===== src/rtl/mmp_cdc_tx_sched.sv =====
// mmp_cdc_tx_sched: round-robin scheduler feeding NUM_CH audio sources into one
// 16-bit sample CDC channel (request/acknowledge).
// Each source has a one-deep holding register.
// Overruns are counted and flagged.
// Acknowledge waits are bounded by TMO cycles.
// All outputs are registered.
module mmp_cdc_tx_sched #(
  parameter int NUM_CH = 4,
  parameter int CH_W   = 2,
  parameter int TMO    = 255
) (
  input  logic                       i_CLK_A,
  input  logic                       i_RST_n,
  input  logic [NUM_CH-1:0]          i_SMPL_VLD,
  input  logic signed [16*NUM_CH-1:0] i_SMPL_DATA,
  output logic                       o_XFER_REQ,
  output logic signed [15:0]         o_XFER_DATA,
  output logic [CH_W-1:0]            o_XFER_CH,
  input  logic                       i_XFER_ACK,
  output logic                       o_BUSY,
  output logic [NUM_CH-1:0]          o_OVR,
  output logic                       o_TMO,
  output logic [7:0]                 o_DROP_CNT,
  input  logic                       i_FLAG_CLR
);

  localparam logic [1:0] ST_IDLE = 2'd0;
  localparam logic [1:0] ST_REQ  = 2'd1;
  localparam logic [1:0] ST_GAP  = 2'd2;

  logic [1:0]        r_state;
  logic [NUM_CH-1:0] r_pend;
  logic [CH_W-1:0]   r_last;
  logic [7:0]        r_tmo;
  logic [15:0]       r_hold [NUM_CH];
  logic              r_req;
  logic [15:0]       r_data;
  logic [CH_W-1:0]   r_ch;
  logic              r_busy;
  logic [NUM_CH-1:0] r_ovr;
  logic              r_tmo_flag;
  logic [7:0]        r_drop;

  logic [CH_W-1:0]   w_cand [NUM_CH];
  logic              w_grant_vld;
  logic [CH_W-1:0]   w_grant_idx;
  logic              w_do_grant;
  logic [NUM_CH-1:0] w_gnt_mask;
  logic [NUM_CH-1:0] w_ovr_hit;
  logic [3:0]        w_ovr_num;
  logic [8:0]        w_drop_sum;
  logic [7:0]        w_drop_next;
  logic [NUM_CH-1:0] w_pend_next;
  logic [1:0]        w_state_next;
  logic [7:0]        w_tmo_next;
  logic              w_tmo_hit;

  genvar gi;

  // Candidate order for the cyclic search: position i is source (last+1+i) mod NUM_CH
  generate
    for (gi = 0; gi < NUM_CH; gi++) begin : g_cand
      assign w_cand[gi] = CH_W'((int'(r_last) + gi + 1) % NUM_CH);
    end
  endgenerate

  // First pending source after the last granted one (lowest position wins)
  always_comb begin
    w_grant_vld = 1'b0;
    w_grant_idx = '0;
    for (int i = NUM_CH - 1; i >= 0; i--) begin
      if (r_pend[w_cand[i]]) begin
        w_grant_vld = 1'b1;
        w_grant_idx = w_cand[i];
      end
    end
  end

  assign w_do_grant = (r_state == ST_IDLE) && w_grant_vld;

  // Grant mask, overrun detection (a granted source is never an overrun) and pend update
  always_comb begin
    w_gnt_mask = '0;
    if (w_do_grant) w_gnt_mask[w_grant_idx] = 1'b1;
    w_ovr_hit   = i_SMPL_VLD & r_pend & ~w_gnt_mask;
    w_pend_next = (r_pend & ~w_gnt_mask) | i_SMPL_VLD;
  end

  // Count simultaneous overruns and add them to the drop counter with saturation
  always_comb begin
    w_ovr_num = '0;
    for (int k = 0; k < NUM_CH; k++) begin
      w_ovr_num = w_ovr_num + 4'(w_ovr_hit[k]);
    end
    w_drop_sum  = {1'b0, r_drop} + {5'b0, w_ovr_num};
    w_drop_next = (w_drop_sum > 9'd255) ? 8'd255 : w_drop_sum[7:0];
  end

  // Transfer FSM: IDLE grants, REQ waits for ack or timeout, GAP forces one low cycle
  always_comb begin
    w_state_next = r_state;
    w_tmo_next   = r_tmo;
    w_tmo_hit    = 1'b0;
    case (r_state)
      ST_IDLE: begin
        if (w_do_grant) begin
          w_state_next = ST_REQ;
          w_tmo_next   = 8'd0;
        end
      end
      ST_REQ: begin
        if (i_XFER_ACK) begin
          w_state_next = ST_GAP;
        end else if (({1'b0, r_tmo} + 9'd1) == 9'(TMO)) begin
          w_state_next = ST_GAP;
          w_tmo_hit    = 1'b1;
        end else begin
          w_tmo_next = r_tmo + 8'd1;
        end
      end
      ST_GAP:  w_state_next = ST_IDLE;
      default: w_state_next = ST_IDLE;
    endcase
  end

  // Per-source holding registers; a new strobe always overwrites the held sample
  generate
    for (gi = 0; gi < NUM_CH; gi++) begin : g_hold
      always_ff @(posedge i_CLK_A) begin
        if (!i_RST_n) begin
          r_hold[gi] <= '0;
        end else if (i_SMPL_VLD[gi]) begin
          r_hold[gi] <= i_SMPL_DATA[16*gi +: 16];
        end
      end
    end
  endgenerate

  // Scheduler state, registered outputs and sticky status
  always_ff @(posedge i_CLK_A) begin
    if (!i_RST_n) begin
      r_state    <= ST_IDLE;
      r_pend     <= '0;
      r_last     <= CH_W'(NUM_CH - 1);
      r_tmo      <= '0;
      r_req      <= 1'b0;
      r_data     <= '0;
      r_ch       <= '0;
      r_busy     <= 1'b0;
      r_ovr      <= '0;
      r_tmo_flag <= 1'b0;
      r_drop     <= '0;
    end else begin
      r_state <= w_state_next;
      r_tmo   <= w_tmo_next;
      r_pend  <= w_pend_next;
      if (w_do_grant) begin
        r_data <= r_hold[w_grant_idx];
        r_ch   <= w_grant_idx;
        r_last <= w_grant_idx;
      end
      r_req  <= (w_state_next == ST_REQ);
      r_busy <= (w_state_next != ST_IDLE) || (|w_pend_next);
      if (i_FLAG_CLR) begin
        r_ovr      <= '0;
        r_tmo_flag <= 1'b0;
        r_drop     <= '0;
      end else begin
        r_ovr  <= r_ovr | w_ovr_hit;
        r_drop <= w_drop_next;
        if (w_tmo_hit) r_tmo_flag <= 1'b1;
      end
    end
  end

  assign o_XFER_REQ  = r_req;
  assign o_XFER_DATA = r_data;
  assign o_XFER_CH   = r_ch;
  assign o_BUSY      = r_busy;
  assign o_OVR       = r_ovr;
  assign o_TMO       = r_tmo_flag;
  assign o_DROP_CNT  = r_drop;

endmodule


===== config.mk =====
export PLATFORM = asap7
export DESIGN_NAME = mmp_cdc_tx_sched
export DESIGN_NICKNAME = d
export VERILOG_FILES = /design/src/rtl/mmp_cdc_tx_sched.sv
export SDC_FILE = /design/constraint.sdc
export NUM_CORES = 1
export LEC_CHECK = 0
export BUFFER_PORTS_ARGS = -buffer_cell BUFx3_ASAP7_75t_R
export CORE_MARGIN = 1.5
export CORE_UTILIZATION = 51
export CORNER = BC
export DETAILED_ROUTE_END_ITERATION = 7
export PLACE_DENSITY = 0.79
export SYNTH_ARGS = -nofsm -noshare
export SYNTH_HDL_FRONTEND = slang
export SYNTH_SLANG_ARGS = --single-unit

===== constraint.sdc =====
# times in ps, capacitances in fF
create_clock -name i_CLK_A -period 350 [get_ports i_CLK_A]
set_input_delay 105 -clock i_CLK_A [delete_from_list [all_inputs] [get_ports i_CLK_A]]
set_output_delay 105 -clock i_CLK_A [all_outputs]
set_load 1 [all_outputs]

===== asap7_excerpts/config.mk =====
# Excerpt of asap7/config.mk
# The design's config.mk overrides what is set with ?=.
export DONT_USE_CELLS          = *x1p*_ASAP7* *xp*_ASAP7*
export DONT_USE_CELLS          += SDF* ICG*
export PLACE_DENSITY ?= 0.60
export MIN_ROUTING_LAYER       ?= M2
export MIN_CLK_ROUTING_LAYER   ?= M4
export MAX_ROUTING_LAYER       ?= M7

===== asap7_excerpts/tech.lef =====
# Excerpt of asap7/lef/asap7_tech_1x_201209.lef
LAYER M1
  TYPE ROUTING ;
  DIRECTION VERTICAL ;
  PITCH 0.036 ;
  WIDTH 0.018 ;
END M1
LAYER M2
  TYPE ROUTING ;
  DIRECTION HORIZONTAL ;
  WIDTH 0.018 ;
  PITCH 0.045 0.036 ;
END M2
LAYER M3
  TYPE ROUTING ;
  DIRECTION VERTICAL ;
  PITCH 0.036 ;
  WIDTH 0.018 ;
END M3
LAYER M4
  TYPE ROUTING ;
  DIRECTION HORIZONTAL ;
  PITCH 0.048 ;
  WIDTH 0.024 ;
END M4
LAYER M5
  TYPE ROUTING ;
  DIRECTION VERTICAL ;
  PITCH 0.048 ;
  WIDTH 0.024 ;
END M5
LAYER M6
  TYPE ROUTING ;
  DIRECTION HORIZONTAL ;
  PITCH 0.064 ;
  WIDTH 0.032 ;
END M6
LAYER M7
  TYPE ROUTING ;
  DIRECTION VERTICAL ;
  PITCH 0.064 ;
  WIDTH 0.032 ;
  TYPE ROUTING ;
  DIRECTION VERTICAL ;
END M7
# Excerpt of asap7/lef/asap7sc7p5t_28_R_1x_220121a.lef
SITE asap7sc7p5t
  CLASS CORE ;
  SIZE 0.054 BY 0.270 ;
END asap7sc7p5t

===== asap7_excerpts/setRC.tcl =====
# Excerpt of asap7/setRC.tcl
# kohm/um and fF/um, for estimates until the routed wires are extracted.
set_layer_rc -layer M2 -resistance 4.62311E-02 -capacitance 1.84542E-01
set_layer_rc -layer M3 -resistance 3.63251E-02 -capacitance 1.53955E-01
set_layer_rc -layer M4 -resistance 2.03083E-02 -capacitance 1.89434E-01
set_layer_rc -layer M5 -resistance 1.93005E-02 -capacitance 1.71593E-01
set_layer_rc -layer M6 -resistance 1.18619E-02 -capacitance 1.76146E-01
set_layer_rc -layer M7 -resistance 1.25311E-02 -capacitance 1.47030E-01
set_wire_rc -signal -resistance 3.23151E-02 -capacitance 1.73323E-01
set_wire_rc -clock -resistance 5.13971E-02 -capacitance 1.44549E-01

===== asap7_excerpts/cells.lib =====
/* Parts of the Liberty data used for synthesis and timing (excerpt, values as in the source). It
   holds, for a selection of cell families, the type with the most total area after synthesis of the
   first run. It also covers part of the worst setup path after layout of the first run. Delay
   tables are given for some arcs of that path. Of an arc's conditions, only those that set its
   delay on the path are kept. Units and nominal conditions, the same in each file, are given once.
   Other cells, attributes and tables are omitted. */
/* asap7/lib/NLDM/asap7sc7p5t_AO_RVT_FF_nldm_211120.lib.gz */
library (asap7sc7p5t_AO_RVT_FF_nldm_211120) {
  delay_model : table_lookup;
  capacitive_load_unit (1,ff);
  leakage_power_unit : "1pW";
  time_unit : "1ps";
  voltage_unit : "1V";
  nom_temperature : 0;
  nom_voltage : 0.77;
  operating_conditions (PVT_0P77V_0C) {
    process : 1;
    temperature : 0;
    voltage : 0.77;
  }
  lu_table_template (delay_template_7x7_x1) {
    variable_1 : input_net_transition;
    variable_2 : total_output_net_capacitance;
  }
  cell (AO221x2_ASAP7_75t_R) {
    area : 0.16038;
    pin (Y) {
      direction : output;
      function : "(A1 * A2) + (B1 * B2) + (C)";
      max_capacitance : 92.16;
      timing () {
        related_pin : "C";
        timing_sense : positive_unate;
        timing_type : combinational;
        when : "(A1 * !A2 * B1 * !B2)";
        cell_fall (delay_template_7x7_x1) {
          index_1 ("5, 10, 20, 40, 80, 160, 320");
          index_2 ("1.44, 2.88, 5.76, 11.52, 23.04, 46.08, 92.16");
          values ( \
            "25.6064, 28.5583, 33.2913, 41.2124, 55.3756, 82.4121, 135.955", \
            "26.7387, 29.6882, 34.4328, 42.3714, 56.5423, 83.5727, 137.097", \
            "28.9955, 31.9456, 36.6931, 44.6344, 58.8086, 85.8477, 139.384", \
            "33.3838, 36.3963, 41.1634, 49.1109, 63.2917, 90.3277, 143.859", \
            "40.1241, 43.2219, 48.1509, 56.2182, 70.5526, 97.6654, 151.18", \
            "50.2115, 53.44, 58.479, 66.8725, 81.3144, 108.673, 162.223", \
            "64.9532, 68.5464, 74.2001, 82.969, 97.5562, 124.822, 178.409" \
          );
        }
      }
    }
    pin (A1) {
      direction : input;
      capacitance : 0.523944;
    }
    pin (A2) {
      direction : input;
      capacitance : 0.489429;
    }
    pin (B1) {
      direction : input;
      capacitance : 0.570629;
    }
    pin (B2) {
      direction : input;
      capacitance : 0.537131;
    }
    pin (C) {
      direction : input;
      capacitance : 0.533998;
    }
  }
}
/* asap7/lib/NLDM/asap7sc7p5t_OA_RVT_FF_nldm_211120.lib.gz */
library (asap7sc7p5t_OA_RVT_FF_nldm_211120) {
  cell (OA211x2_ASAP7_75t_R) {
    area : 0.11664;
    leakage_power () {
      value : 109.87;
    }
    pin (Y) {
      direction : output;
      function : "(A1 * B * C) + (A2 * B * C)";
      max_capacitance : 92.16;
    }
    pin (A1) {
      direction : input;
      capacitance : 0.541166;
    }
    pin (A2) {
      direction : input;
      capacitance : 0.570419;
    }
    pin (B) {
      direction : input;
      capacitance : 0.437017;
    }
    pin (C) {
      direction : input;
      capacitance : 0.447261;
    }
  }
}
/* asap7/lib/NLDM/asap7sc7p5t_SIMPLE_RVT_FF_nldm_211120.lib.gz */
library (asap7sc7p5t_SIMPLE_RVT_FF_nldm_250407) {
  lu_table_template (delay_template_7x7) {
    variable_1 : input_net_transition;
    variable_2 : total_output_net_capacitance;
  }
  cell (MAJx2_ASAP7_75t_R) {
    area : 0.13122;
    pin (Y) {
      direction : output;
      function : "(A * B) + (A * C) + (B * C)";
      max_capacitance : 92.16;
      timing () {
        related_pin : "A";
        timing_sense : positive_unate;
        timing_type : combinational;
        when : "(B * !C)";
        cell_fall (delay_template_7x7) {
          index_1 ("5, 10, 20, 40, 80, 160, 320");
          index_2 ("1.44, 2.88, 5.76, 11.52, 23.04, 46.08, 92.16");
          values ( \
            "18.768, 21.3224, 25.5238, 32.8546, 46.5503, 73.4063, 126.915", \
            "20.2179, 22.7598, 26.9633, 34.3086, 48.008, 74.8704, 128.399", \
            "23.2714, 25.7979, 30.0057, 37.354, 51.0568, 77.9251, 131.457", \
            "28.4215, 31.0341, 35.2946, 42.7146, 56.4508, 83.3088, 136.863", \
            "35.6157, 38.3269, 42.6991, 50.2154, 64.1117, 91.0343, 144.561", \
            "45.7707, 48.8351, 53.471, 61.0137, 74.8611, 101.799, 155.484", \
            "60.4572, 63.8265, 68.9357, 76.9184, 90.926, 117.731, 171.3" \
          );
        }
      }
    }
    pin (A) {
      direction : input;
      capacitance : 0.660089;
    }
    pin (B) {
      direction : input;
      capacitance : 1.2507;
    }
    pin (C) {
      direction : input;
      capacitance : 1.07706;
    }
  }
  cell (NAND2x1_ASAP7_75t_R) {
    area : 0.08748;
    cell_leakage_power : 73.0228;
    leakage_power () {
      value : 73.0228;
    }
    pin (Y) {
      direction : output;
      function : "(!A) + (!B)";
      max_capacitance : 46.08;
    }
    pin (A) {
      direction : input;
      capacitance : 1.07898;
    }
    pin (B) {
      direction : input;
      capacitance : 1.08055;
    }
  }
}
/* asap7/lib/NLDM/asap7sc7p5t_SEQ_RVT_FF_nldm_220123.lib */
library (asap7sc7p5t_SEQ_RVT_FF_nldm_220123) {
  cell (DFFHQNx1_ASAP7_75t_R) {
    area : 0.2916;
    leakage_power () {
      value : 150.698;
    }
    pin (QN) {
      direction : output;
      function : "IQN";
      max_capacitance : 46.08;
    }
    pin (CLK) {
      direction : input;
      capacitance : 0.52201;
    }
    pin (D) {
      direction : input;
      capacitance : 0.62135;
    }
    ff (IQN,IQNN) {
      clocked_on : "CLK";
      next_state : "!D";
    }
  }
}

Use of the excerpt's cells after synthesis of the first run
{ "synth_cell_usage": {"columns": ["lib_cell", "count", "area_um2"], "rows": [
  ["DFFHQNx1", 112, 32.659],
  ["OA211x2", 88, 10.264],
  ["NAND2x1", 69, 6.036],
  ["AO221x2", 1, 0.160],
  ["MAJx2", 1, 0.131],
  ["other types (33)", 283, 25.923],
  ["all cells", 554, 75.174]
]} }

Cell delays on the worst setup path of the routed design of the first run
Loads are pin plus wire capacitance. Wire resistance can move a delay away from a plain table lookup.
{ "layout_launch": {"path_kind": "register to register", "launch_clk_at_ps": 51.0} }
{ "layout_arcs": {"columns": ["lib_cell", "pins", "edge_in_out", "wire_delay_in_ps", "input_slew_ps", "load_fF", "arc_delay_ps", "out_arrival_ps"], "rows": [
  ["DFFHQNx2", "CLK to QN", "rise to rise", 0.0, 23.2, 5.18, 52.8, 103.8],
  ["INVx3", "A to Y", "rise to fall", 0.3, 28.0, 2.17, 7.8, 111.9],
  ["OA211x2", "B to Y", "fall to fall", 0.2, 9.9, 1.50, 27.2, 139.2],
  ["AO221x2", "C to Y", "fall to fall", 0.1, 11.2, 2.27, 28.6, 168.0],
  ["BUFx3", "A to Y", "fall to fall", 0.2, 12.7, 1.14, 14.3, 182.5],
  ["AND2x4", "B to Y", "fall to fall", 0.1, 5.4, 1.90, 12.8, 195.3],
  ["AOI211x1", "A2 to Y", "fall to rise", 0.1, 5.9, 2.61, 16.9, 212.3],
  ["FAx1", "CI to SN", "rise to fall", 0.2, 29.7, 1.71, 45.9, 258.5],
  ["FAx1", "CI to CON", "fall to rise", 0.1, 38.4, 0.85, 23.4, 282.0],
  ["INVx1", "A to Y", "rise to fall", 0.1, 32.6, 1.68, 12.7, 294.8],
  ["MAJx2", "A to Y", "fall to fall", 0.2, 16.2, 1.47, 22.1, 317.1],
  ["OR5x1", "E to Y", "fall to fall", 0.1, 9.1, 1.36, 35.0, 352.2],
  ["OR2x2", "B to Y", "fall to fall", 0.0, 15.0, 3.68, 22.6, 374.8],
  ["NOR2x2", "B to Y", "fall to rise", 0.5, 14.4, 4.85, 13.1, 388.4],
  ["OA21x2", "A1 to Y", "rise to rise", 1.1, 22.3, 0.82, 19.5, 408.9]
]} }
{ "layout_path_end": {"t_arrival_ps": 409.0, "required_ps": 393.1, "setup_slack_ps": -15.9} }

==> flow_metrics.py, run 1 <==
metrics = {
    "worst_hold_path": {
        "min_path_type": "reg2reg",
        "min-delay-start": "o_XFER_CH[0]",
    },
    "worst_setup_path": {
        "cp-start-kind": "flip-flop",
        "critPathMaxStageDelay_ps": 53,
        "critPathLaunch": "r_last[1]",
        "path_cells": "INVx3, OA211x2, AO221x2, BUFx3, AND2x4, AOI211x1, FAx1, FAx1, INVx1, MAJx2, OR5x1, OR2x2, NOR2x2, OA21x2",
        "cp_common_cell": "FAx1",
        "cp-end-kind": "flip-flop",
        "cp_slowest_cell": "DFFHQNx2",
        "arrival_ps": 409,
        "path_class": "reg2reg",
        "crit_fanout": 6,
        "worstPathRequired_ps": 393,
        "r2r_start": "r_last[1]",
    },
    "layout": {
        "n_antenna_cell": 0,
        "drive_gt1_frac": 0.4458,
        "area_growth_pct": 18.72,
        "num-nets-final": 745,
        "final_area_um2": 89.24,
    },
    "detailed_routing": {
        "wl_m2_um": 607,
        "drt_first_pass_iters": 4,
        "vias": 5620,
        "viasPerCell": 7.385,
        "drtAntennaViolNets": 0,
        "wl_m4_um": 196,
        "drt_wl_total_um": 1708,
        "drc_errors": 0,
        "m3WireLength_um": 845,
        "drt-initial-drc-count": 210,
        "post_drt_wl_per_cell_um": 2.244,
    },
    "power": {
        "power.switching_w": 0.0003554,
        "leakage_nw": 56.45,
        "power.density_mw_per_mm2": 13260,
        "intPower_w": 0.0008279,
        "finalPower_w": 0.001183,
        "switching_share": 0.3003,
        "clockPowerShare": 0.234,
        "pwr-share-seq": 0.476,
        "power_frac_comb": 0.290,
        "vdd_ir_drop_max_v": 0.004235,
    },
    "sta": {
        "slew_headroom": 0.7297,
        "timing.final.crit_share": 1.045,
        "layout_setup_ws_ps": -15.89,
        "skew_ps": 3.496,
        "fmax_mhz": 2733,
        "setup_violations": 8,
        "slew_viol_final": 0,
        "max_slew.worst_pin.slew_ps": 86.49,
        "fin_crit_ps": 365.9,
        "grt_setup_unrepaired": "true",
        "hold_viol": 0,
    },
    "cts": {
        "postCtsHoldBufs": 0,
        "cts_tree": "built",
        "numCtsBuffers": 9,
        "clkSinkCount": 112,
        "htreeDepth": 3,
        "clk_latency_ps": 51,
        "clockBufferDepth": 2,
        "clk_pin_slew_ps": 23,
        "cts_root_buf": "BUFx4",
    },
    "synthesis": {
        "yosysMostFrequentCell": "DFFHQNx1",
        "ys_async_sr_fraction": 0,
        "yosysWarnings": 1,
        "ys_ff_latch": 112,
        "synthesis.area_um2": 75.17,
        "synthTopCellsByCount": "DFFHQNx1, OA211x2, NAND2x1, INVx1, BUFx2",
        "synth_top_area_cell": "DFFHQNx1",
        "ys.flop_type": "DFFHQNx1",
        "syn_area_per_cell_um2": 0.1357,
        "yosys.cell_types.count": 38,
        "synth_seq_area_share": 0.4344,
        "synth_nets": 629,
        "synthTopCellsByArea": "DFFHQNx1, OA211x2, NAND2x1, AO21x1, BUFx2",
        "syn_inst": 554,
        "netlist.area_leader.share": 0.4344,
    },
    "floorplan": {
        "start_util": 0.5231,
        "rows": 44,
        "fp.coreArea_um2": 143.7,
        "ios": 105,
        "fp.dieW_um": 15.14,
        "die_area_um2": 229.2,
        "die_y_um": 15.14,
    },
    "global_route": {
        "grt_pass1_vias": 5286,
        "grt_pass1_wl_um": 2669,
        "grt_max_degree": 58,
        "globalRouteOverflowTotal": 0,
        "grt_use_total": 0.09050,
    },
    "place": {
        "dp_slack_ps": -26.76,
        "dpl.hpwl_um": 1290,
        "gp_congestion": 0.5604,
        "placed_cell_area_um2": 87.20,
        "numPortBuffers": 104,
    },
    "run": {
        "maxCapViolations": 0,
    },
    "run_status": {
        "violations": "negative setup slack",
        "status": "finished with violations",
    },
}
==> worst paths after layout <==
path	to	slack [ps]	depth (start not counted)
hold reg to reg	o_XFER_CH[0]	43	1
setup reg to reg	o_DROP_CNT[3]	-16	14
hold / removal	o_XFER_CH[0]	43	1
setup / recovery	o_DROP_CNT[3]	-16	14
==> area by class of cell <==
type | instances | area, um^2
Tap cell | 88 | 2.566
Fill cell | 740 | 54.46
Sequential cell | 112 | 32.70
Timing Repair Buffer | 148 | 12.95
Clock inverter | 3 | 0.2916
Clock buffer | 11 | 1.473
Inverter | 55 | 2.449
Multi-Input combinational cell | 344 | 36.81
==> logic make-up (layout without fill, tap and decap cells) <==
kind of cell	Yosys count	in the layout	synth area share
AO/OA/AOI/OAI	177	177	0.2702
XOR/XNOR	6	6	0.01299
adder cells (fa/ha/maj)	4	4	0.009891
buffers and inverters	98	217	0.07680
flip-flops	112	112	0.4344
AND/OR/NAND/NOR	157	157	0.1957
==> power groups by stage <==
stage	Sequential (W)	Combinational, W	Clock [W]
floorplan	0.000576	0.000251	0
global placement	0.000581	0.000336	0
detailed placement	0.000582	0.000339	0
CTS	0.000563	0.000342	0.000277
global route	0.000566	0.000358	0.000288
finish	0.000564	0.000343	0.000276
==> per-stage QoR <==
step	hold slack, ps	TNS [ps]	cells	util
floorplan	39.14	-181.3	554	-
global placement	41.77	-126.9	744	0.6068
detailed placement	42.22	-188.9	744	0.6068
CTS	42.63	-91.95	761	0.6210
global route	45.66	-187.4	761	0.6210
finish	42.56	-100.4	761	0.6210
==> flip-flops by register name (all words and copies together) (netlist names) <==
signal and cells:
r_state 1, o_XFER_REQ 1, o_XFER_CH 2, o_TMO 1
o_BUSY 1, o_OVR 4, r_last 2, r_tmo 8
r_pend 4, o_XFER_DATA 16, r_hold 64, o_DROP_CNT 8
==> cell usage in the layout (no fill, tap or decap), drive strengths merged <==
cell    synthesis  final
OA211          88     88
AOI22           1      1
AOI211          4      4
OAI21           3      3
BUF            43    159
MAJ             1      1
OR4            15     15
OR5             2      2
OR3             5      5
OR2             3      3
AO21           36     36
AND3           19     19
AND4           24     24
DFFHQN        112    112
AND5            1      1
AOI221          7      7
OA21           21     21
XOR2            2      2
AOI21          14     14
OA31            1      1
INV            55     58
FA              3      3
AND2            8      8
NOR3            1      1
XNOR2           4      4
AO32            1      1
NAND2          70     70
NOR2            9      9
AO221           1      1
==> layer usage <==
metal  vias to the layer above  global-route usage  share of wire
M1                        2191                   -              -
M2                        3008              0.2001           0.36
M3                         360              0.1813           0.49
M4                          61             0.03571           0.11
M5                           0             0.02199          0.035
M6                           0                   0              0
M7                           -                   0              0
==> critical path, delay by kind of cell (launching register included) <==
kind / cells / cell delay [ps]
buffers and inverters: 3 / 35
DFF: 1 / 53
AOI/OAI and AO/OA: 4 / 92
adders and majority gates: 3 / 91
and+or+nand+nor: 4 / 83
==> timing repair <==
action                     CTS  global route
setup endpoints to repair    8             8
pin swaps                    6             3
resized for setup            1             0
setup buffers                3             1
No activity file was read; power rests on OpenSTA's default activity.
==> inputs of run 2 (changes only) <==
--- a/config.mk
+++ b/config.mk
@@ -7,10 +7,10 @@
 export LEC_CHECK = 0
 export BUFFER_PORTS_ARGS = -buffer_cell BUFx3_ASAP7_75t_R
 export CORE_MARGIN = 1.5
-export CORE_UTILIZATION = 51
+export CORE_UTILIZATION = 57
 export CORNER = BC
 export DETAILED_ROUTE_END_ITERATION = 7
-export PLACE_DENSITY = 0.79
+export PLACE_DENSITY = 0.83
 export SYNTH_ARGS = -nofsm -noshare
 export SYNTH_HDL_FRONTEND = slang
 export SYNTH_SLANG_ARGS = --single-unit
==> constraint.sdc (replaced) <==
# times in ps, capacitances in fF
create_clock -name i_CLK_A -period 450 [get_ports i_CLK_A]
set_input_delay 135 -clock i_CLK_A [delete_from_list [all_inputs] [get_ports i_CLK_A]]
set_output_delay 135 -clock i_CLK_A [all_outputs]
set_load 1 [all_outputs]
==> flow_metrics.py, run 2 (same netlist as run 1, synthesis figures left out) <==
metrics = {
    "power": {
        "power.density_mw_per_mm2": 10150,
        "leakage_nw": 53.12,
        "vdd_ir_drop_max_v": 0.003353,
    },
    "layout": {
        "drive_gt1_frac": 0.4112,
        "regMostFlops": "r_hold",
        "num-nets-final": 713,
        "n_antenna_cell": 0,
        "final_common_cell": "BUFx3",
        "utilization": 0.6616,
        "fill_cells": 676,
        "largest_reg_flops": 64,
        "final_cell_mix": "BUFx3, DFFHQNx1, OA211x2",
        "area_growth_pct": 14.26,
    },
    "place": {
        "gp_congestion": 0.5863,
        "numPortBuffers": 104,
        "dpl.hpwl_um": 1218,
    },
    "global_route": {
        "grt_pass1_vias": 5068,
        "globalRouteOverflowTotal": 0,
        "grt_max_degree": 79,
        "grt_pass1_wl_um": 2514,
        "grt_use_total": 0.09281,
    },
    "floorplan": {
        "ios": 105,
        "die_area_um2": 209.8,
        "fp.coreArea_um2": 129.8,
        "start_util": 0.5791,
        "die_y_um": 14.48,
        "rows": 42,
        "fp.dieW_um": 14.48,
    },
    "cts": {
        "numCtsBuffers": 9,
        "post_cts.repair.setup_buffers": 0,
        "clk_latency_ps": 52,
        "clkSinkCount": 112,
        "cts_root_buf": "BUFx4",
        "cts_repair_resize_count": 0,
        "cts_tree": "built",
        "clockBufferDepth": 2,
        "postCtsHoldBufs": 0,
        "clk_pin_slew_ps": 23,
        "htreeDepth": 3,
    },
    "sta": {
        "timing.final.crit_share": 0.9593,
        "setup_violations": 0,
        "slew_headroom": 0.5862,
        "grt_setup_unrepaired": "false",
        "fmax_mhz": 2316,
        "max_slew.worst_pin.slew_ps": 132.4,
        "skew_ps": 4.350,
        "hold_viol": 0,
        "tns_ps": 0,
        "fin_crit_ps": 431.7,
        "slew_viol_final": 0,
    },
    "worst_setup_path": {
        "r2r_setup_slack_ps": 18,
        "worstPathRequired_ps": 492,
        "crit_buf_inv": 2,
        "crit_fanout": 21,
        "critPathTopFamily": "simple AND/OR/NAND/NOR gates",
        "path_class": "reg2reg",
        "cp_slowest_cell": "DFFHQNx1",
        "path_cells": "NOR2x2, NAND2x1, AO221x2, BUFx3, AND2x4, AOI211x1, FAx1, FAx1, INVx1, MAJx2, OR5x1, OR2x2, NOR2x1, OA21x2",
        "cp_common_cell": "FAx1",
        "arrival_ps": 474,
        "cp-start-kind": "flip-flop",
        "cp-end-kind": "flip-flop",
        "critPathMaxStageDelay_ps": 65,
    },
    "run": {
        "maxCapViolations": 0,
    },
    "detailed_routing": {
        "drc_errors": 0,
        "post_drt_wl_per_cell_um": 2.211,
        "drt_wl_total_um": 1605,
        "viasPerCell": 7.501,
        "vias": 5446,
        "drtAntennaViolNets": 0,
        "drt-initial-drc-count": 185,
        "drt_first_pass_iters": 4,
    },
    "run_status": {
        "status": "finished clean",
    },
    "worst_hold_path": {
        "min_path_type": "reg2reg",
    },
}
[run 2: cell types whose count changed in the layout (fill, tap and decap cells not counted)]
cell / previous run / this run
AND3x1: 18 / 19
AND3x2: 1 / 0
BUFx2: 0 / 2
BUFx24: 1 / 0
BUFx3: 148 / 116
BUFx4f: 1 / 0
DFFHQNx1: 109 / 112
DFFHQNx2: 3 / 0
INVx5: 1 / 3
INVx6: 1 / 0
NOR2x1: 7 / 8
NOR2x2: 2 / 1
[run 2: final timing paths]
| kind | startpoint | endpoint | depth (start not counted) |
|---|---|---|---|
| max | r_pend[3] | o_DROP_CNT[5] | 14 |
| min | o_XFER_CH[0] | o_XFER_CH[0] | 1 |
| max reg2reg | r_pend[3] | o_DROP_CNT[5] | 14 |
| min reg2reg | o_XFER_CH[0] | o_XFER_CH[0] | 1 |
[run 2: final cells by class]
cell class / count / area, um^2 / area share
sequential: 112 / 32.66 / 0.3802
multi-input combinational: 344 / 36.74 / 0.4278
timing repair buffer: 116 / 10.15 / 0.1181
inverter: 55 / 2.449 / 0.02852
clock inverter: 4 / 0.3791 / 0.004414
tap: 84 / 2.449 / 0.02852
clock buffer: 11 / 1.064 / 0.01239
[run 2: power breakdown]
part,internal (W),switching (W),total [W]
logic,0.000129,0.000118,0.000247
clock network,0.0000607,0.000124,0.000185
registers,0.000413,0.0000263,0.000440
total,0.000603,0.000269,0.000872
[run 2: through the flow]
stage | total power (W) | std cells | hold slack, ps | area (um^2) | setup WS (ps)
floorplan | 0.0006430 | 554 | 38.98 | 75.17 | 50.98
global placement | 0.0006969 | 711 | 40.50 | 84.45 | 30.09
detailed placement | 0.0006990 | 711 | 41.13 | 84.45 | 21.19
CTS | 0.0008723 | 726 | 41.76 | 85.89 | 22.26
global route | 0.0008937 | 726 | 44.03 | 85.89 | 5.871
finish | 0.0008716 | 726 | 41.51 | 85.89 | 18.31
[run 2: per-layer routing]
| metal | routed length [um] | vias to the layer above | global-route usage |
|---|---|---|---|
| M7 | 0 | - | 0 |
| M6 | 0 | 0 | 0 |
| M5 | 61 | 0 | 0.02670 |
| M4 | 174 | 69 | 0.03887 |
| M3 | 796 | 390 | 0.1888 |
| M2 | 572 | 2858 | 0.1976 |
| M1 | - | 2129 | - |
==> inputs of run 3 (changes only) <==
==> constraint.sdc (replaced) <==
# times in ps, capacitances in fF
create_clock -name i_CLK_A -period 450 [get_ports i_CLK_A]
set_input_delay 45 -clock i_CLK_A [delete_from_list [all_inputs] [get_ports i_CLK_A]]
set_output_delay 45 -clock i_CLK_A [all_outputs]
set_load 1 [all_outputs]
==> flow_metrics.py, run 3 (same netlist as run 1, synthesis figures left out) <==
metrics = {
    "run_status": {
        "status": "finished clean",
    },
    "detailed_routing": {
        "viasPerCell": 7.455,
        "drt_first_pass_iters": 4,
        "drt-initial-drc-count": 135,
        "vias": 5405,
        "wl_m2_um": 582,
        "drc_errors": 0,
        "drtAntennaViolNets": 0,
        "m3WireLength_um": 788,
        "drt_wl_total_um": 1611,
        "wl_m4_um": 180,
        "post_drt_wl_per_cell_um": 2.222,
    },
    "floorplan": {
        "start_util": 0.5791,
        "fp.coreArea_um2": 129.8,
        "fp.dieW_um": 14.48,
        "die_y_um": 14.48,
        "ios": 105,
        "rows": 42,
        "die_area_um2": 209.8,
    },
    "place": {
        "numPortBuffers": 104,
        "placed_cell_area_um2": 84.27,
        "dpl.hpwl_um": 1208,
        "gp_congestion": 0.5657,
    },
    "power": {
        "vdd_ir_drop_max_v": 0.003573,
        "leakage_nw": 53.74,
        "power.density_mw_per_mm2": 10740,
        "finalPower_w": 0.0009286,
    },
    "worst_hold_path": {
        "min_path_type": "in2reg",
    },
    "cts": {
        "clk_latency_ps": 52,
        "clockBufferDepth": 2,
        "cts_repair_resize_count": 0,
        "numCtsBuffers": 9,
        "cts_tree": "built",
        "clk_pin_slew_ps": 24,
        "postCtsHoldBufs": 0,
        "htreeDepth": 3,
        "clkSinkCount": 112,
        "cts_root_buf": "BUFx4",
        "post_cts.repair.setup_buffers": 0,
    },
    "global_route": {
        "globalRouteOverflowTotal": 0,
        "grt_max_degree": 80,
        "grt_pass1_wl_um": 2522,
        "grt_pass1_vias": 5059,
        "grt_use_total": 0.09348,
    },
    "layout": {
        "n_antenna_cell": 0,
        "regMostFlops": "r_hold",
        "utilization": 0.6658,
        "drive_gt1_frac": 0.4103,
        "largest_reg_flops": 64,
        "area_growth_pct": 14.97,
        "final_cell_mix": "BUFx3, DFFHQNx1, OA211x2",
        "final_common_cell": "BUFx3",
        "num-nets-final": 711,
        "final_area_um2": 86.43,
        "fill_cells": 692,
    },
    "sta": {
        "fmax_mhz": 2359,
        "slew_viol_final": 0,
        "fin_crit_ps": 424.0,
        "grt_setup_unrepaired": "false",
        "skew_ps": 4.787,
        "tns_ps": 0,
        "timing.final.crit_share": 0.9421,
        "hold_viol": 0,
        "setup_violations": 0,
        "slew_headroom": 0.3746,
        "worst_hold_slack_ps": 9.736,
        "max_slew.worst_pin.slew_ps": 200.1,
    },
    "worst_setup_path": {
        "cp-end-kind": "flip-flop",
        "arrival_ps": 467,
        "path_class": "reg2reg",
        "crit_fanout": 21,
        "worstPathRequired_ps": 493,
        "cp-start-kind": "flip-flop",
    },
    "run": {
        "maxCapViolations": 0,
    },
}
run 3: cell count changes in the layout (fill, tap and decap cells not counted), sizes merged:
cell  change
BUF       +3
INV       -4
run 3: power breakdown:
part,switching (W),total (W),internal (W)
clock,0.000120,0.000242,0.000121
combinational,0.000118,0.000248,0.000129
sequential,0.0000262,0.000439,0.000413
total,0.000265,0.000929,0.000664
run 3: layer usage:
| layer | track usage | share of wire | vias up |
|---|---|---|---|
| M2 | 0.2034 | 0.36 | 2857 |
| M5 | 0.03138 | 0.037 | 0 |
| M3 | 0.1857 | 0.49 | 353 |
| M6 | 0 | 0 | 0 |
| M1 | - | - | 2126 |
| M4 | 0.03587 | 0.11 | 69 |
| M7 | 0 | 0 | - |
run 3: critical path: stages (launching register included):
cell and delay (ps):
DFFHQNx1 64, INVx1 16, AND2x2 22, OA21x2 34, OR4x1 35, AND3x1 21
FAx1 56, FAx1 23, INVx1 17, MAJx2 25, OR5x1 38, OR2x2 23
NOR2x1 18, OA21x2 21
run 3: area by class of cell:
type	count	area [um^2]	area share
flip-flops and latches	112	32.66	0.3779
multi-input cells	344	36.74	0.4251
repair buffers	114	9.973	0.1154
inverters	55	2.449	0.02834
well taps	84	2.449	0.02834
clock buffers	16	2.158	0.02497
run 3: final timing paths:
kind | end | start | cells past startpoint | slack (ps)
max | o_DROP_CNT[2] | r_pend[3] | 13 | 26
min | r_hold[0][2] | i_SMPL_DATA[2] | 2 | 10
max reg2reg | o_DROP_CNT[2] | r_pend[3] | 13 | 26
min reg2reg | o_DROP_CNT[7] | o_DROP_CNT[7] | 1 | 41
run 3: stage by stage:
step / worst slack, ps / instances
floorplan: 55.63 / 554
CTS: 29.80 / 725
finish: 26.05 / 725
global route: 12.22 / 725
detailed placement: 28.37 / 709
global placement: 37.54 / 709
